--- src/rtl/seq_det_pkg.sv ---
// Shared constants and helpers for the runtime-programmable serial sequence detector.
// Latency: n/a (package only).
// Backpressure: n/a (package only).
package seq_det_pkg;

  // Default pattern capacity and the hard upper bound the mask helper supports.
  localparam int DEF_MAX_LEN   = 8;
  localparam int MAX_LEN_LIMIT = 16;

  // Detection mode encodings held in the overlap config register.
  localparam logic MODE_NONOVL = 1'b0;
  localparam logic MODE_OVL    = 1'b1;

  // Width needed to hold a length value in 0..max_len inclusive.
  function automatic int len_w(input int max_len);
    return $clog2(max_len + 1);
  endfunction

  localparam int DEF_LEN_W = len_w(DEF_MAX_LEN);

  // Mask with the low 'len' bits set; positions at or above len are ignored by the compare.
  function automatic logic [MAX_LEN_LIMIT-1:0] len_mask(input int unsigned len);
    logic [MAX_LEN_LIMIT-1:0] m;
    m = '0;
    for (int unsigned i = 0; i < MAX_LEN_LIMIT; i++) begin
      m[i] = (i < len);
    end
    return m;
  endfunction

endpackage

--- src/rtl/seq_detector_param_sat_counter.sv ---
// Saturating up-counter with synchronous clear (clear wins over increment).
// Latency: count reflects inc/clr one clock after the edge that samples them.
// Backpressure: none; inc is accepted every cycle and ignored once saturated.
module sat_counter #(
  parameter int W = 8
) (
  input  logic         clk,
  input  logic         rst,
  input  logic         inc,
  input  logic         clr,
  output logic [W-1:0] count
);

  logic [W-1:0] cnt_q;
  logic [W-1:0] cnt_d;

  // Next count: clear has priority, otherwise step up unless already at all-ones.
  always_comb begin
    cnt_d = cnt_q;
    if (clr) begin
      cnt_d = '0;
    end else if (inc && (cnt_q != {W{1'b1}})) begin
      cnt_d = cnt_q + W'(1);
    end
  end

  // Count register, asynchronously cleared by the active-low reset.
  always_ff @(posedge clk or negedge rst) begin
    if (!rst) begin
      cnt_q <= '0;
    end else begin
      cnt_q <= cnt_d;
    end
  end

  assign count = cnt_q;

endmodule

--- src/rtl/seq_detector_param.sv ---
// Runtime-programmable serial bit-sequence detector (pattern, length, overlap mode) with match counter.
// Latency: y asserts one clock after the edge that samples the final pattern bit (Moore, registered).
// Backpressure: none; bits are taken whenever x_valid=1, a bit coinciding with cfg_load is dropped.
module seq_detector_param
  import seq_det_pkg::*;
#(
  parameter int MAX_LEN = DEF_MAX_LEN,
  parameter int CNT_W   = 8,
  parameter int LEN_W   = len_w(MAX_LEN)
) (
  input  logic               clk,
  input  logic               rst,
  input  logic               x,
  input  logic               x_valid,
  input  logic               cfg_load,
  input  logic [MAX_LEN-1:0] cfg_pattern,
  input  logic [LEN_W-1:0]   cfg_len,
  input  logic               cfg_overlap,
  input  logic               cnt_clr,
  output logic               y,
  output logic [CNT_W-1:0]   match_count,
  output logic               armed
);

  // Configuration registers.
  logic [MAX_LEN-1:0] pat_q, pat_d;
  logic [LEN_W-1:0]   len_q, len_d;
  logic               ovl_q, ovl_d;

  // Shift history, number of valid bits in it, and the registered match flag.
  logic [MAX_LEN-1:0] hist_q, hist_d;
  logic [LEN_W-1:0]   fill_q, fill_d;
  logic               y_q, y_d;

  logic [MAX_LEN-1:0]       hist_n;
  logic [LEN_W-1:0]         fill_n;
  logic [MAX_LEN_LIMIT-1:0] diff;
  logic                     sample;
  logic                     hit;

  assign armed  = (len_q != '0);
  assign sample = x_valid & ~cfg_load;
  assign hist_n = {hist_q[MAX_LEN-2:0], x};
  assign fill_n = (fill_q == LEN_W'(MAX_LEN)) ? fill_q : fill_q + LEN_W'(1);

  // Differences between the would-be history and the pattern, restricted to the active length.
  assign diff = len_mask(32'(len_q)) & MAX_LEN_LIMIT'(hist_n ^ pat_q);
  assign hit  = sample & armed & (fill_n >= len_q) & (diff == '0);

  // Next state: a config load dominates; otherwise a valid bit shifts in and may end a match.
  always_comb begin
    pat_d  = pat_q;
    len_d  = len_q;
    ovl_d  = ovl_q;
    hist_d = hist_q;
    fill_d = fill_q;
    y_d    = 1'b0;
    if (cfg_load) begin
      pat_d  = cfg_pattern;
      len_d  = (cfg_len > LEN_W'(MAX_LEN)) ? LEN_W'(MAX_LEN) : cfg_len;
      ovl_d  = cfg_overlap;
      fill_d = '0;
    end else if (x_valid) begin
      hist_d = hist_n;
      // Non-overlap mode restarts the fill count so the next match needs len fresh bits.
      fill_d = (hit && (ovl_q == MODE_NONOVL)) ? '0 : fill_n;
      y_d    = hit;
    end
  end

  // State registers; reset leaves the block unarmed until the next config load.
  always_ff @(posedge clk or negedge rst) begin
    if (!rst) begin
      pat_q  <= '0;
      len_q  <= '0;
      ovl_q  <= MODE_NONOVL;
      hist_q <= '0;
      fill_q <= '0;
      y_q    <= 1'b0;
    end else begin
      pat_q  <= pat_d;
      len_q  <= len_d;
      ovl_q  <= ovl_d;
      hist_q <= hist_d;
      fill_q <= fill_d;
      y_q    <= y_d;
    end
  end

  assign y = y_q;

  sat_counter #(
    .W(CNT_W)
  ) u_match_cnt (
    .clk  (clk),
    .rst  (rst),
    .inc  (hit),
    .clr  (cnt_clr),
    .count(match_count)
  );

endmodule

--- config.mk ---
export PLATFORM = asap7
export DESIGN_NAME = seq_detector_param
export DESIGN_NICKNAME = d
export VERILOG_FILES = /design/src/rtl/seq_det_pkg.sv /design/src/rtl/seq_detector_param_sat_counter.sv /design/src/rtl/seq_detector_param.sv
export SDC_FILE = /design/constraint.sdc
export NUM_CORES = 1
export LEC_CHECK = 0
export ABC_AREA = 1
export BUFFER_PORTS_ARGS = -buffer_cell BUFx2_ASAP7_75t_R
export CAP_MARGIN = 30
export CORE_MARGIN = 2
export CORE_UTILIZATION = 24
export CORNER = BC
export DETAILED_ROUTE_END_ITERATION = 10
export PLACE_DENSITY = 0.49
export SYNTH_ARGS = -nofsm -noshare
export SYNTH_HDL_FRONTEND = slang
export SYNTH_SLANG_ARGS = --single-unit
--- constraint.sdc ---
# times in ps, capacitances in fF
create_clock -name clk -period 229 [get_ports clk]
set_input_delay 34.35 -clock clk [delete_from_list [all_inputs] [get_ports clk]]
set_output_delay 34.35 -clock clk [all_outputs]
set_load 3 [all_outputs]
; Word level (Yosys, flattened, before mapping)
; Index checks and enable logic that the tools add are counted.
; W data, S select, Z words.
[op_classes]
magnitude_cmp = 17
n_eq_ne = 2
n_addsub = 2
n_bitwise = 8
n_mux = 9
reduce_logical = 7
[op_table]
columns = operator, n
row1 = $lt A4 B4 Y1 const A, 7
row2 = $mux W4, 5
row3 = $logic_not A16 Y1, 1
row4 = $lt A3 B4 Y1 const A, 4
row5 = $mux W8, 2
row6 = $and A15 B8 Y15, 1
row7 = $add A8 B1 Y8 const B, 1
row8 = $lt A1 B4 Y1 const A, 2
row9 = $lt A2 B4 Y1 const A, 2
row10 = $ne A8 B8 Y1 const B, 1
row11 = $xor A8 B8 Y8, 1
row12 = $add A4 B1 Y4 const B, 1
row13 = $and A1 B1 Y1, 4
row14 = $eq A4 B4 Y1 const B, 1
row15 = $ge A4 B4 Y1, 1
row16 = $gt A4 B4 Y1 const B, 1
row17 = $reduce_bool A2 Y1, 2
row18 = $reduce_bool A4 Y1, 1
row19 = $logic_and A1 B1 Y1, 2
row20 = $mux W1, 2
row21 = $not A1 Y1, 2
row22 = $reduce_and A2 Y1, 1
[totals]
output_inout_bits = 10
register_bits = 33
elab_cells = 52
inputBits = 19

; Longest topological paths before layout
; Gate-level depths: netlist of run 1.
[logic_depth]
word_depth = 9
mapped_depth = 12
depth_no_buf = 11

; Modules after synthesis
; Synthesis of run 1 repeated with hierarchy kept, for this count alone.
[unflattened]
hier_cells = 219
area_unflattened_um2 = 31.289
[modules_own_cells]
columns = module, area_per_inst_um2, cells_each, seq_area_each_um2, instances
row1 = seq_detector_param, 22.934, 155, 9.477, 1
row2 = sat_counter, 8.354, 64, 3.033, 1

; Least setup slack after synthesis of run 1
; No wires, ideal clock.
[synth_timing]
kind = reg-to-reg
startpoint = register fill_q[2]
endpoint = register u_match_cnt.cnt_q[1] (netlist: u_match_cnt.count[1])
setup_slack_ps = 16.0
arrival_time_ps = 198.0
setup_time_ps = 15.0
stages_incl_launch_ff = 9
period_less_slack_ps = 213.0
t_required_ps = 214.0
n_path_buf = 0
path_cell_list = DFFASRHQNx1 NOR3x2 XOR2x2 AOI21x1 NAND2x2 NOR3x2 AOI21x1 NAND2x1 NAND2x1
[synth_between]
elab_chain_cells = 7
elab_cells_between_ends = 8
cone_classes = add/sub (1) / order compare (1) / eq/ne (1) / mux (1) / bitwise (2) / reduce/logical (2)
[synth_lines]
columns = item, line
row1 = from (decl), seq_detector_param.sv:32  ; logic [LEN_W-1:0] fill_q, fill_d;
row2 = from (signal assigned), seq_detector_param.sv:85  ; fill_q <= fill_d;
row3 = $add A4 B1 Y4 or $eq A4 B4 Y1 (tied branches), seq_detector_param.sv:44  ; assign fill_n = (fill_q == LEN_W'(MAX_LEN)) ? fill_q : fill_q + LEN_W'(1);
row4 = $mux W4 *, seq_detector_param.sv:44
row5 = $ge A4 B4 Y1 *, seq_detector_param.sv:48  ; assign hit = sample & armed & (fill_n >= len_q) & (diff == '0);
row6 = $and A1 B1 Y1 * (2 in series), seq_detector_param.sv:48
row7 = $logic_and A1 B1 Y1 *, seq_detector_param_sat_counter.sv:22  ; end else if (inc && (cnt_q != {W{1'b1}})) begin
row8 = $reduce_bool A2 Y1 (no source line) *, -
row9 = to (signal assigned), seq_detector_param_sat_counter.sv:32  ; cnt_q <= cnt_d;
row10 = to (decl), seq_detector_param_sat_counter.sv:14  ; logic [W-1:0] cnt_q;
; Mark *: on every way between the ends. The rest lies on a longest branch, timed or not.
; A chain may end at the register's enable or synchronous reset.

; Worst setup path in the final report of run 1
[layout_timing]
startpoint = register fill_q[0]
endpoint = register u_match_cnt.cnt_q[5] (netlist: u_match_cnt.count[5])
; The elaborated chain is that of the path after synthesis.

==> results.sh, run 1 <==
export IMPL_crit_chain="BUFx3 -> NOR2x2 -> NOR2x2 -> OAI21x1 -> INVx2 -> AOI21x1 -> NAND2x2 -> NOR3x2 -> AOI21x1 -> NAND2x1 -> NAND2x1"
export IMPL_startpoint="fill_q[0]"
export IMPL_fin_area_um2=40.4
export IMPL_clk_pin_slew_worst_paths_ps=16
export IMPL_core_area_um2=136
export IMPL_syn_to_final_growth_pct=21.0
export IMPL_fin_ws_ps=12.0
export IMPL_cts_inserted_buffers=5
export IMPL_synth_top_cell_by_area="DFFASRHQNx1"
export IMPL_clock_path_buffers=2
export IMPL_crit_type="flip-flop to flip-flop"
export IMPL_synthFlopType="DFFASRHQNx1"
export IMPL_antenna_cells=0
export IMPL_drt_vias_per_instance=5.30
export IMPL_grt_max_degree=34
export IMPL_worst_pin_slew_ps=113
export IMPL_cts_hold_buf=0
export IMPL_synthCells=252
export IMPL_die_area_um2=250
export IMPL_max_stage_delay_ps=40
export IMPL_p_leak_nw=19.8
export IMPL_die_h_um=15.8
export IMPL_ys_top_cells_by_count="NAND2x1 (40), DFFASRHQNx1 (33), NOR2x1 (33), INVx1 (31), AO21x1 (23)"
export IMPL_ys_warnings_count=1
export IMPL_grt_busiest_layer="M2"
export IMPL_synth_area_per_cell_um2=0.133
export IMPL_port_buffers=28
export IMPL_dp_hpwl_um=513
export IMPL_num_io_pins=29
export IMPL_fin_crit_sh=0.948
export IMPL_synth_seq_cells=33
export IMPL_slew_headroom=0.647
export IMPL_arrival_ps=244
export IMPL_grtUsageTotal=0.0326
export IMPL_via_count=2175
export IMPL_cts_tree="done"
export IMPL_synth_top_cell_area_share=0.375
export IMPL_ant_nets=0
export IMPL_finalHoldWorstSlack_ps=3.65
export IMPL_drv_cap=0
export IMPL_insertion_delay_ps=41
export IMPL_cts_sinks=33
export IMPL_finalClockSkew_ps=2.43
export IMPL_cts_root_buf="BUFx4"
export IMPL_vdd_drop_max_mv=2.44
export IMPL_gp_routability_congestion=0.523
export IMPL_p_total_w=0.000521
export IMPL_fmax_mhz=4610
export IMPL_m3_usage=0.0617
export IMPL_worstPathRequired_ps=256
export IMPL_power_density_nw_per_um2=12900
export IMPL_dr_pass1_iters=2
export IMPL_place_ws_ps=8.90
export IMPL_synth_area_leaders="DFFASRHQNx1 (37%), NAND2x1 (10%), NOR2x1 (8.6%)"
export IMPL_fin_crit_ps=217
export IMPL_cp_top_family="simple AND/OR/NAND/NOR gates"
export IMPL_rows=43
export IMPL_htreeDepth=2
export IMPL_netlist_area_um2=33.4
export IMPL_grt_pass1_wl_um=1040
export IMPL_yosysSeqAreaShare=0.375
export IMPL_crit_path_start_kind="flip-flop"
export IMPL_path_buf_inv=2
export IMPL_final_util=0.297
export IMPL_status="complete, no violations"
export IMPL_drt_wl_total_um=642
export IMPL_dieWidth_um=15.8
export IMPL_min_from="cfg_pattern[0]"
export IMPL_grtUsagem2=0.0724
export IMPL_critPathCaptureType="flip-flop"
export IMPL_gr_total_overflow=0
export IMPL_place_area_um2=39.5
export IMPL_cpMaxStageDelayCell="DFFASRHQNx1"
export IMPL_async_flop_share=1.00
export IMPL_maxSlewViolCount=0
export IMPL_post_route_drc_count=0
export IMPL_wl_per_cell_um=1.57
export IMPL_setup_violations=0
export IMPL_drt_iter0_drc=66
export IMPL_rr_startpoint="fill_q[0]"
export IMPL_fin_nets=343
export IMPL_first_global_vias=2096
export IMPL_yosysMostFrequentCell="NAND2x1"
export IMPL_m4_usage=0.0136
export IMPL_initial_core_util=0.246
export IMPL_path_max_fanout=5
export IMPL_hold_path_class="primary input to flip-flop"
export IMPL_drive_gt1_frac=0.250
export IMPL_synth_cell_types=27
export IMPL_hold_viol=0
==> flip-flops by register name, indices dropped and copies added (netlist names) <==
name               count
pat_q                  8
u_match_cnt.count      8
hist_q                 7
fill_q                 4
len_q                  4
ovl_q                  1
y                      1
==> per-layer routing <==
layer	share of wire	up-vias	wire length, um
M6	0	0	0
M1	-	894	-
M3	0.47	81	302
M4	0.067	22	43
M2	0.42	1178	267
M5	0.044	0	28
M7	0	-	0
==> layout by cell type (no fill, tap or decap), drive strengths merged <==
cell type  netlist  layout
OAI21           19      19
OR4              1       1
AO21            23      23
XOR2             8       8
NOR2            35      35
TIEHI            1      33
NAND3            3       3
AND2             5       5
OA21             2       2
AND3            10      10
AOI21           11      11
BUF             10      50
XNOR2            4       4
AO22             3       3
DFFASRHQN       33      33
NAND2           44      44
INV             36      36
NOR3             4       4
==> worst reg2reg max path, stage delays in order, from the launching register on <==
cell	delay [ps]
DFFASRHQNx1	40
BUFx3	21
NOR2x2	17
NOR2x2	12
OAI21x1	15
INVx2	11
AOI21x1	11
NAND2x2	12
NOR3x2	17
AOI21x1	25
NAND2x1	12
NAND2x1	11
==> what timing repair did <==
action / 4_1_cts / 5_1_grt
setup endpoints to repair: 0 / 6
resized for setup: 0 / 0
setup buffers: 0 / 1
==> power breakdown <==
group	switching (W)	internal [W]	total, W
combinational	0.000101	0.0000771	0.000179
sequential	0.0000192	0.000173	0.000192
clock	0.0000721	0.0000774	0.000150
total	0.000193	0.000328	0.000521
==> area by class of cell <==
class                      count  area [um^2]
clock buffer                   7        0.758
fill                         650         95.6
inverter                      36         1.66
multi-input combinational    172         18.1
sequential                    33         12.5
tap                           86         2.51
tie                           33         1.44
timing repair buffer          43         3.41
==> stage by stage <==
step	cells	TNS, ps
detailed placement	402	0
global route	410	-0.146
finish	410	0
CTS	409	0
floorplan	284	0
global placement	402	0
==> final timing paths <==
path                                        end  slack, ps  cells past startpoint
min reg2reg                           hist_q[4]         42                      1
min                                    pat_q[0]          4                      2
min in group asynchronous              pat_q[1]         12                      1
max                        u_match_cnt.count[5]         12                     11
max in group asynchronous             fill_q[2]        194                      1
max reg2reg                u_match_cnt.count[5]         12                     11
==> logic make-up (layout without fill, tap and decap cells) <==
group                  after synthesis  after routing  synth area share
AO/OA/AOI/OAI                       58             58             0.183
XOR/XNOR                            12             12            0.0581
buffers and inverters               46             86            0.0821
flip-flops                          33             33             0.375
other                                1             33           0.00131
AND/OR/NAND/NOR                    102            102             0.301
No activity file was read; power rests on OpenSTA's default activity.
==> run 2, diff against run 1 <==
--- a/config.mk
+++ b/config.mk
@@ -12,7 +12,10 @@
 export CORE_UTILIZATION = 24
 export CORNER = BC
 export DETAILED_ROUTE_END_ITERATION = 10
+export GPL_TIMING_DRIVEN = 0
 export PLACE_DENSITY = 0.49
 export SYNTH_ARGS = -nofsm -noshare
 export SYNTH_HDL_FRONTEND = slang
+export SYNTH_HIERARCHICAL = 1
+export SYNTH_MINIMUM_KEEP_SIZE = 0
 export SYNTH_SLANG_ARGS = --single-unit
==> results.sh, run 2 <==
export IMPL_synthFlopType="DFFASRHQNx1"
export IMPL_dr_pass1_iters=2
export IMPL_async_flop_share=1.00
export IMPL_clk_pin_slew_worst_paths_ps=19
export IMPL_ys_warnings_count=33
export IMPL_gp_routability_congestion=0.527
export IMPL_max_stage_delay_ps=44
export IMPL_gr_total_overflow=0
export IMPL_setup_violations=0
export IMPL_die_area_um2=238
export IMPL_yosysSeqAreaShare=0.400
export IMPL_maxSlewViolCount=0
export IMPL_drt_iter0_drc=43
export IMPL_cts_tree="done"
export IMPL_hold_path_class="primary input to flip-flop"
export IMPL_fin_crit_sh=0.983
export IMPL_final_seq_area_um2=12.5
export IMPL_synth_area_leaders="DFFASRHQNx1 (40%), OAI21x1 (10%), NOR2x1 (8.1%)"
export IMPL_cpMaxStageDelayCell="DFFASRHQNx1"
export IMPL_p_total_w=0.000508
export IMPL_ys_top_cells_by_count="DFFASRHQNx1 (33), NOR2x1 (29), OAI21x1 (28), NAND2x1 (25), INVx1 (23)"
export IMPL_yosysMostFrequentCell="DFFASRHQNx1"
export IMPL_cp_top_family="simple AND/OR/NAND/NOR gates"
export IMPL_antenna_cells=0
export IMPL_synth_cell_types=28
export IMPL_dp_hpwl_um=454
export IMPL_crit_path_frequent_cell="NAND2x1"
export IMPL_fin_nets=327
export IMPL_crit_type="flip-flop to flip-flop"
export IMPL_synth_area_per_cell_um2=0.143
export IMPL_crit_chain="BUFx6f -> XNOR2x1 -> NAND2x1 -> OAI21x1 -> NAND2x1 -> AOI21x1 -> NOR2x2 -> OAI21x1 -> NAND2x2 -> NAND2x1 -> NAND2x1"
export IMPL_wl_per_cell_um=1.52
export IMPL_path_max_fanout=5
export IMPL_cts_sinks=33
export IMPL_finalHoldWorstSlack_ps=1.61
export IMPL_fin_crit_ps=225
export IMPL_synth_seq_cells=33
export IMPL_slew_headroom=0.650
export IMPL_fmax_mhz=4440
export IMPL_status="complete, no violations"
export IMPL_cts_root_buf="BUFx4"
export IMPL_rsz0062_at_grt="true"
export IMPL_via_count=2066
export IMPL_htreeDepth=2
export IMPL_grtUsageTotal=0.0322
export IMPL_place_inst=359
export IMPL_rows=41
export IMPL_drv_cap=0
export IMPL_dieWidth_um=15.4
export IMPL_path_buf_inv=1
export IMPL_fin_cells=391
export IMPL_grt_pass1_wl_um=993
export IMPL_port_buffers=27
export IMPL_crit_path_start_kind="flip-flop"
export IMPL_power_density_nw_per_um2=12700
export IMPL_p_leak_nw=19.7
export IMPL_final_cell_mix="BUFx2 (34), DFFASRHQNx1 (33), TIEHIx1 (33), OAI21x1 (28), NOR2x1 (28)"
export IMPL_ant_nets=0
export IMPL_grt_max_degree=34
export IMPL_fin_area_um2=39.9
export IMPL_die_h_um=15.4
export IMPL_final_common_cell="BUFx2"
export IMPL_critPathCaptureType="flip-flop"
export IMPL_clock_path_buffers=2
export IMPL_core_area_um2=126
export IMPL_syn_to_final_growth_pct=27.4
export IMPL_place_area_um2=37.1
export IMPL_first_global_vias=1974
export IMPL_drive_gt1_frac=0.333
export IMPL_worst_pin_slew_ps=112
export IMPL_multi_input_area_um2=16.6
export IMPL_netlist_area_um2=31.3
export IMPL_hold_viol=0
export IMPL_synthCells=219
export IMPL_synth_top_cell_area_share=0.400
export IMPL_fill_cells=622
export IMPL_drt_wl_total_um=596
export IMPL_initial_core_util=0.249
export IMPL_insertion_delay_ps=43
export IMPL_num_io_pins=29
export IMPL_finalClockSkew_ps=2.74
export IMPL_arrival_ps=254
export IMPL_worstPathRequired_ps=257
export IMPL_vdd_drop_max_mv=3.49
export IMPL_post_route_drc_count=0
export IMPL_cts_inserted_buffers=5
export IMPL_synth_top_cell_by_area="DFFASRHQNx1"
export IMPL_drt_vias_per_instance=5.28
-- run 2: changes by cell type in the layout (fill, tap and decap cells not counted), sizes merged, moves of 4 or more --
cell / before / now
BUF: 50 / 63
AO21: 23 / 16
INV: 36 / 32
NAND2: 44 / 31
AND3: 10 / 2
OAI21: 19 / 28
AOI21: 11 / 7
-- run 2: worst paths after layout --
path	from	to	slack (ps)	depth (start not counted)
max	fill_q[0]	u_match_cnt/count[2]	4	11
max in group asynchronous	rst	u_match_cnt/count[5]	195	1
max reg2reg	fill_q[0]	u_match_cnt/count[2]	4	11
min reg2reg	hist_q[3]	hist_q[4]	42	1
min in group asynchronous	rst	pat_q[6]	8	1
min	cfg_pattern[0]	pat_q[0]	2	2
-- run 2: area by class of cell --
class | instances | area share
Buffer | 7 | 0.0201
Clock buffer | 5 | 0.0128
Clock inverter | 3 | 0.00658
Inverter | 29 | 0.0344
Multi-Input combinational cell | 148 | 0.416
Sequential cell | 33 | 0.314
Tap cell | 82 | 0.0600
Tie cell | 33 | 0.0362
Timing Repair Buffer | 51 | 0.101
-- run 2: worst reg2reg max path: stages, from the launching register on --
cell         delay, ps
DFFASRHQNx1         44
BUFx6f              19
XNOR2x1             22
NAND2x1             13
OAI21x1             10
NAND2x1             12
AOI21x1             14
NOR2x2              16
OAI21x1             24
NAND2x2             20
NAND2x1              9
NAND2x1              8
-- run 2: power breakdown --
| group | leakage, nW | internal [W] | switching (W) |
|---|---|---|---|
| logic | 15.5 | 0.0000784 | 0.0000849 |
| registers | 3.59 | 0.000174 | 0.0000203 |
| clock network | 0.576 | 0.0000610 | 0.0000894 |
| total | 19.7 | 0.000314 | 0.000195 |
-- run 2: through the flow --
step	TNS [ps]	utilization	setup slack [ps]
floorplan	-0.713	-	-0.357
global placement	-72.7	0.295	-19.7
detailed placement	-67.2	0.295	-18.9
CTS	0	0.311	0.0106
global route	-14.3	0.318	-5.19
finish	0	0.318	3.87
-- run 2: logic make-up after synthesis --
| logic type | synth area share |
|---|---|
| and+or+nand+nor | 0.268 |
| AOI/OAI and AO/OA | 0.202 |
| buffers and inverters | 0.0694 |
| DFF | 0.400 |
| xor gates and xnor gates | 0.0578 |
| other | 0.00280 |
-- run 2: repair_timing --
action | 4_1_cts | 5_1_grt
setup buffers | 14 | 6
hold buffers | 0 | 4
pin swaps | 4 | 5
cloned | 0 | 0
setup endpoints to repair | 7 | 6
endpoints found under the hold margin | 0 | 4
gates resized for setup | 0 | 0
-- run 2: routing by layer --
metal / wire length [um] / up-vias / GRT usage / part of all wire
M7: 0 / - / 0 / 0
M6: 0 / 0 / 0 / 0
M5: 32 / 0 / 0.0165 / 0.054
M4: 34 / 28 / 0.0112 / 0.057
M3: 295 / 62 / 0.0633 / 0.49
M2: 234 / 1148 / 0.0664 / 0.39
M1: - / 828 / - / -
==> run 3, diff against run 2 <==
--- a/config.mk
+++ b/config.mk
@@ -14,6 +14,7 @@
 export DETAILED_ROUTE_END_ITERATION = 10
 export GPL_TIMING_DRIVEN = 0
 export PLACE_DENSITY = 0.49
+export REMOVE_ABC_BUFFERS = 1
 export SYNTH_ARGS = -nofsm -noshare
 export SYNTH_HDL_FRONTEND = slang
 export SYNTH_HIERARCHICAL = 1
==> results.sh, run 3 (same netlist as run 2, synthesis figures left out) <==
export IMPL_cts_hold_buf=0
export IMPL_gr_total_overflow=0
export IMPL_hold_viol=0
export IMPL_finalHoldWorstSlack_ps=2.27
export IMPL_fmax_mhz=4420
export IMPL_slew_headroom=0.637
export IMPL_dieWidth_um=15.4
export IMPL_critPathCaptureType="flip-flop"
export IMPL_crit_path_start_kind="flip-flop"
export IMPL_p_sw_w=0.000184
export IMPL_cpMaxStageDelayCell="DFFASRHQNx1"
export IMPL_status="complete, no violations"
export IMPL_p_seq_frac=0.376
export IMPL_dp_hpwl_um=445
export IMPL_clk_pin_slew_worst_paths_ps=17
export IMPL_gp_routability_congestion=0.532
export IMPL_cts_inserted_buffers=5
export IMPL_drt_vias_per_instance=5.25
export IMPL_insertion_delay_ps=42
export IMPL_p_int_w=0.000333
export IMPL_crit_type="flip-flop to flip-flop"
export IMPL_grt_max_degree=34
export IMPL_final_util=0.313
export IMPL_post_route_drc_count=0
export IMPL_dr_pass1_iters=2
export IMPL_drt_iter0_drc=26
export IMPL_initial_core_util=0.249
export IMPL_fin_crit_ps=226
export IMPL_antenna_cells=0
export IMPL_p_leak_nw=19.4
export IMPL_syn_to_final_growth_pct=25.7
export IMPL_port_buffers=28
export IMPL_die_area_um2=238
export IMPL_cts_tree="done"
export IMPL_crit_chain="BUFx6f -> XNOR2x1 -> NAND2x1 -> OAI21x1 -> NAND2x1 -> AOI21x1 -> NOR2x2 -> OAI21x1 -> NAND2x2 -> NAND2x1 -> NAND2x1"
export IMPL_core_area_um2=126
export IMPL_first_global_vias=1979
export IMPL_fin_crit_sh=0.988
export IMPL_ant_nets=0
export IMPL_rsz0062_at_grt="true"
export IMPL_htreeDepth=2
export IMPL_hold_path_class="primary input to flip-flop"
export IMPL_fin_nets=319
export IMPL_tns_ps=0
export IMPL_crit_path_frequent_cell="NAND2x1"
export IMPL_p_sw_frac=0.356
export IMPL_finalClockSkew_ps=2.62
export IMPL_clock_path_buffers=2
export IMPL_grt_pass1_wl_um=980
export IMPL_vdd_drop_max_mv=2.79
export IMPL_worst_pin_slew_ps=116
export IMPL_drt_wl_total_um=589
export IMPL_rows=41
export IMPL_max_stage_delay_ps=46
export IMPL_drv_cap=0
export IMPL_wl_per_cell_um=1.54
export IMPL_place_ws_ps=-44.1
export IMPL_p_clk_frac=0.323
export IMPL_die_h_um=15.4
export IMPL_fin_ws_ps=2.64
export IMPL_p_total_w=0.000518
export IMPL_cts_root_buf="BUFx4"
export IMPL_setup_violations=0
export IMPL_cts_sinks=33
export IMPL_final_cell_mix="DFFASRHQNx1 (33), TIEHIx1 (33), OAI21x1 (28), NOR2x1 (28), BUFx2 (28)"
export IMPL_path_max_fanout=4
export IMPL_num_io_pins=29
export IMPL_drive_gt1_frac=0.316
export IMPL_maxSlewViolCount=0
export IMPL_worstPathRequired_ps=257
export IMPL_grtUsageTotal=0.0318
export IMPL_power_density_nw_per_um2=13200
export IMPL_combinationalPowerShare=0.300
export IMPL_via_count=2010
export IMPL_arrival_ps=255
-- run 3: changes by cell type in the layout (fill, tap and decap cells not counted) --
cell,previous run,this run
BUFx2,34,28
BUFx12,0,1
BUFx3,20,19
BUFx6f,4,3
INVx3,2,3
INVx4,1,0
INVx5,1,0
-- run 3: final timing paths --
| path | end | cells past startpoint | start | slack, ps |
|---|---|---|---|---|
| setup / recovery | u_match_cnt/count[4] | 11 | fill_q[0] | 3 |
| hold / removal | pat_q[3] | 2 | cfg_pattern[3] | 2 |
| setup reg to reg | u_match_cnt/count[4] | 11 | fill_q[0] | 3 |
| hold reg to reg | hist_q[4] | 1 | hist_q[3] | 41 |
| max in group asynchronous | hist_q[5] | 1 | rst | 194 |
| min in group asynchronous | u_match_cnt/count[6] | 1 | rst | 10 |
-- run 3: final cells by class --
cell class	instances	area, um^2
Fill cell	648	86.2
Multi-Input combinational cell	148	16.6
Sequential cell	33	12.5
Timing Repair Buffer	50	4.14
Tap cell	82	2.39
Tie cell	33	1.44
Inverter	29	1.37
Clock buffer	6	0.744
Clock inverter	2	0.146
-- run 3: power by group through the flow --
stage,Clock (W),Sequential [W],Combinational [W]
finish,0.000167,0.000195,0.000156
global route,0.000178,0.000196,0.000164
CTS,0.000172,0.000195,0.000157
detailed placement,0,0.000204,0.000138
global placement,0,0.000204,0.000137
floorplan,0,0.000202,0.000113
-- run 3: per-stage QoR --
stage | std cells | instance area (um^2)
after detailed placement | 353 | 36.3
after global placement | 353 | 36.3
after CTS | 380 | 39.1
after floorplan | 243 | 31.8
final | 383 | 39.3
after global routing | 383 | 39.3
-- run 3: critical path, delay by kind of cell, from the launching register on --
kind | cells | cell delay (ps)
buffers and inverters | 1 | 19
XOR/XNOR | 1 | 20
flip-flops | 1 | 46
AND/OR/NAND/NOR | 6 | 75
AO/OA/AOI/OAI | 3 | 48
-- run 3: metal layers --
| layer | up-vias | wire [um] | GRT usage |
|---|---|---|---|
| M1 | 813 | - | - |
| M2 | 1115 | 241 | 0.0661 |
| M3 | 55 | 276 | 0.0592 |
| M4 | 27 | 36 | 0.0132 |
| M5 | 0 | 35 | 0.0180 |
| M6 | 0 | 0 | 0 |
| M7 | - | 0 | 0 |
-- run 3: what timing repair did --
action | CTS | global route
pin swaps | 1 | 5
setup buffers | 19 | 3
gates resized for setup | 1 | 0
setup endpoints to repair | 8 | 7
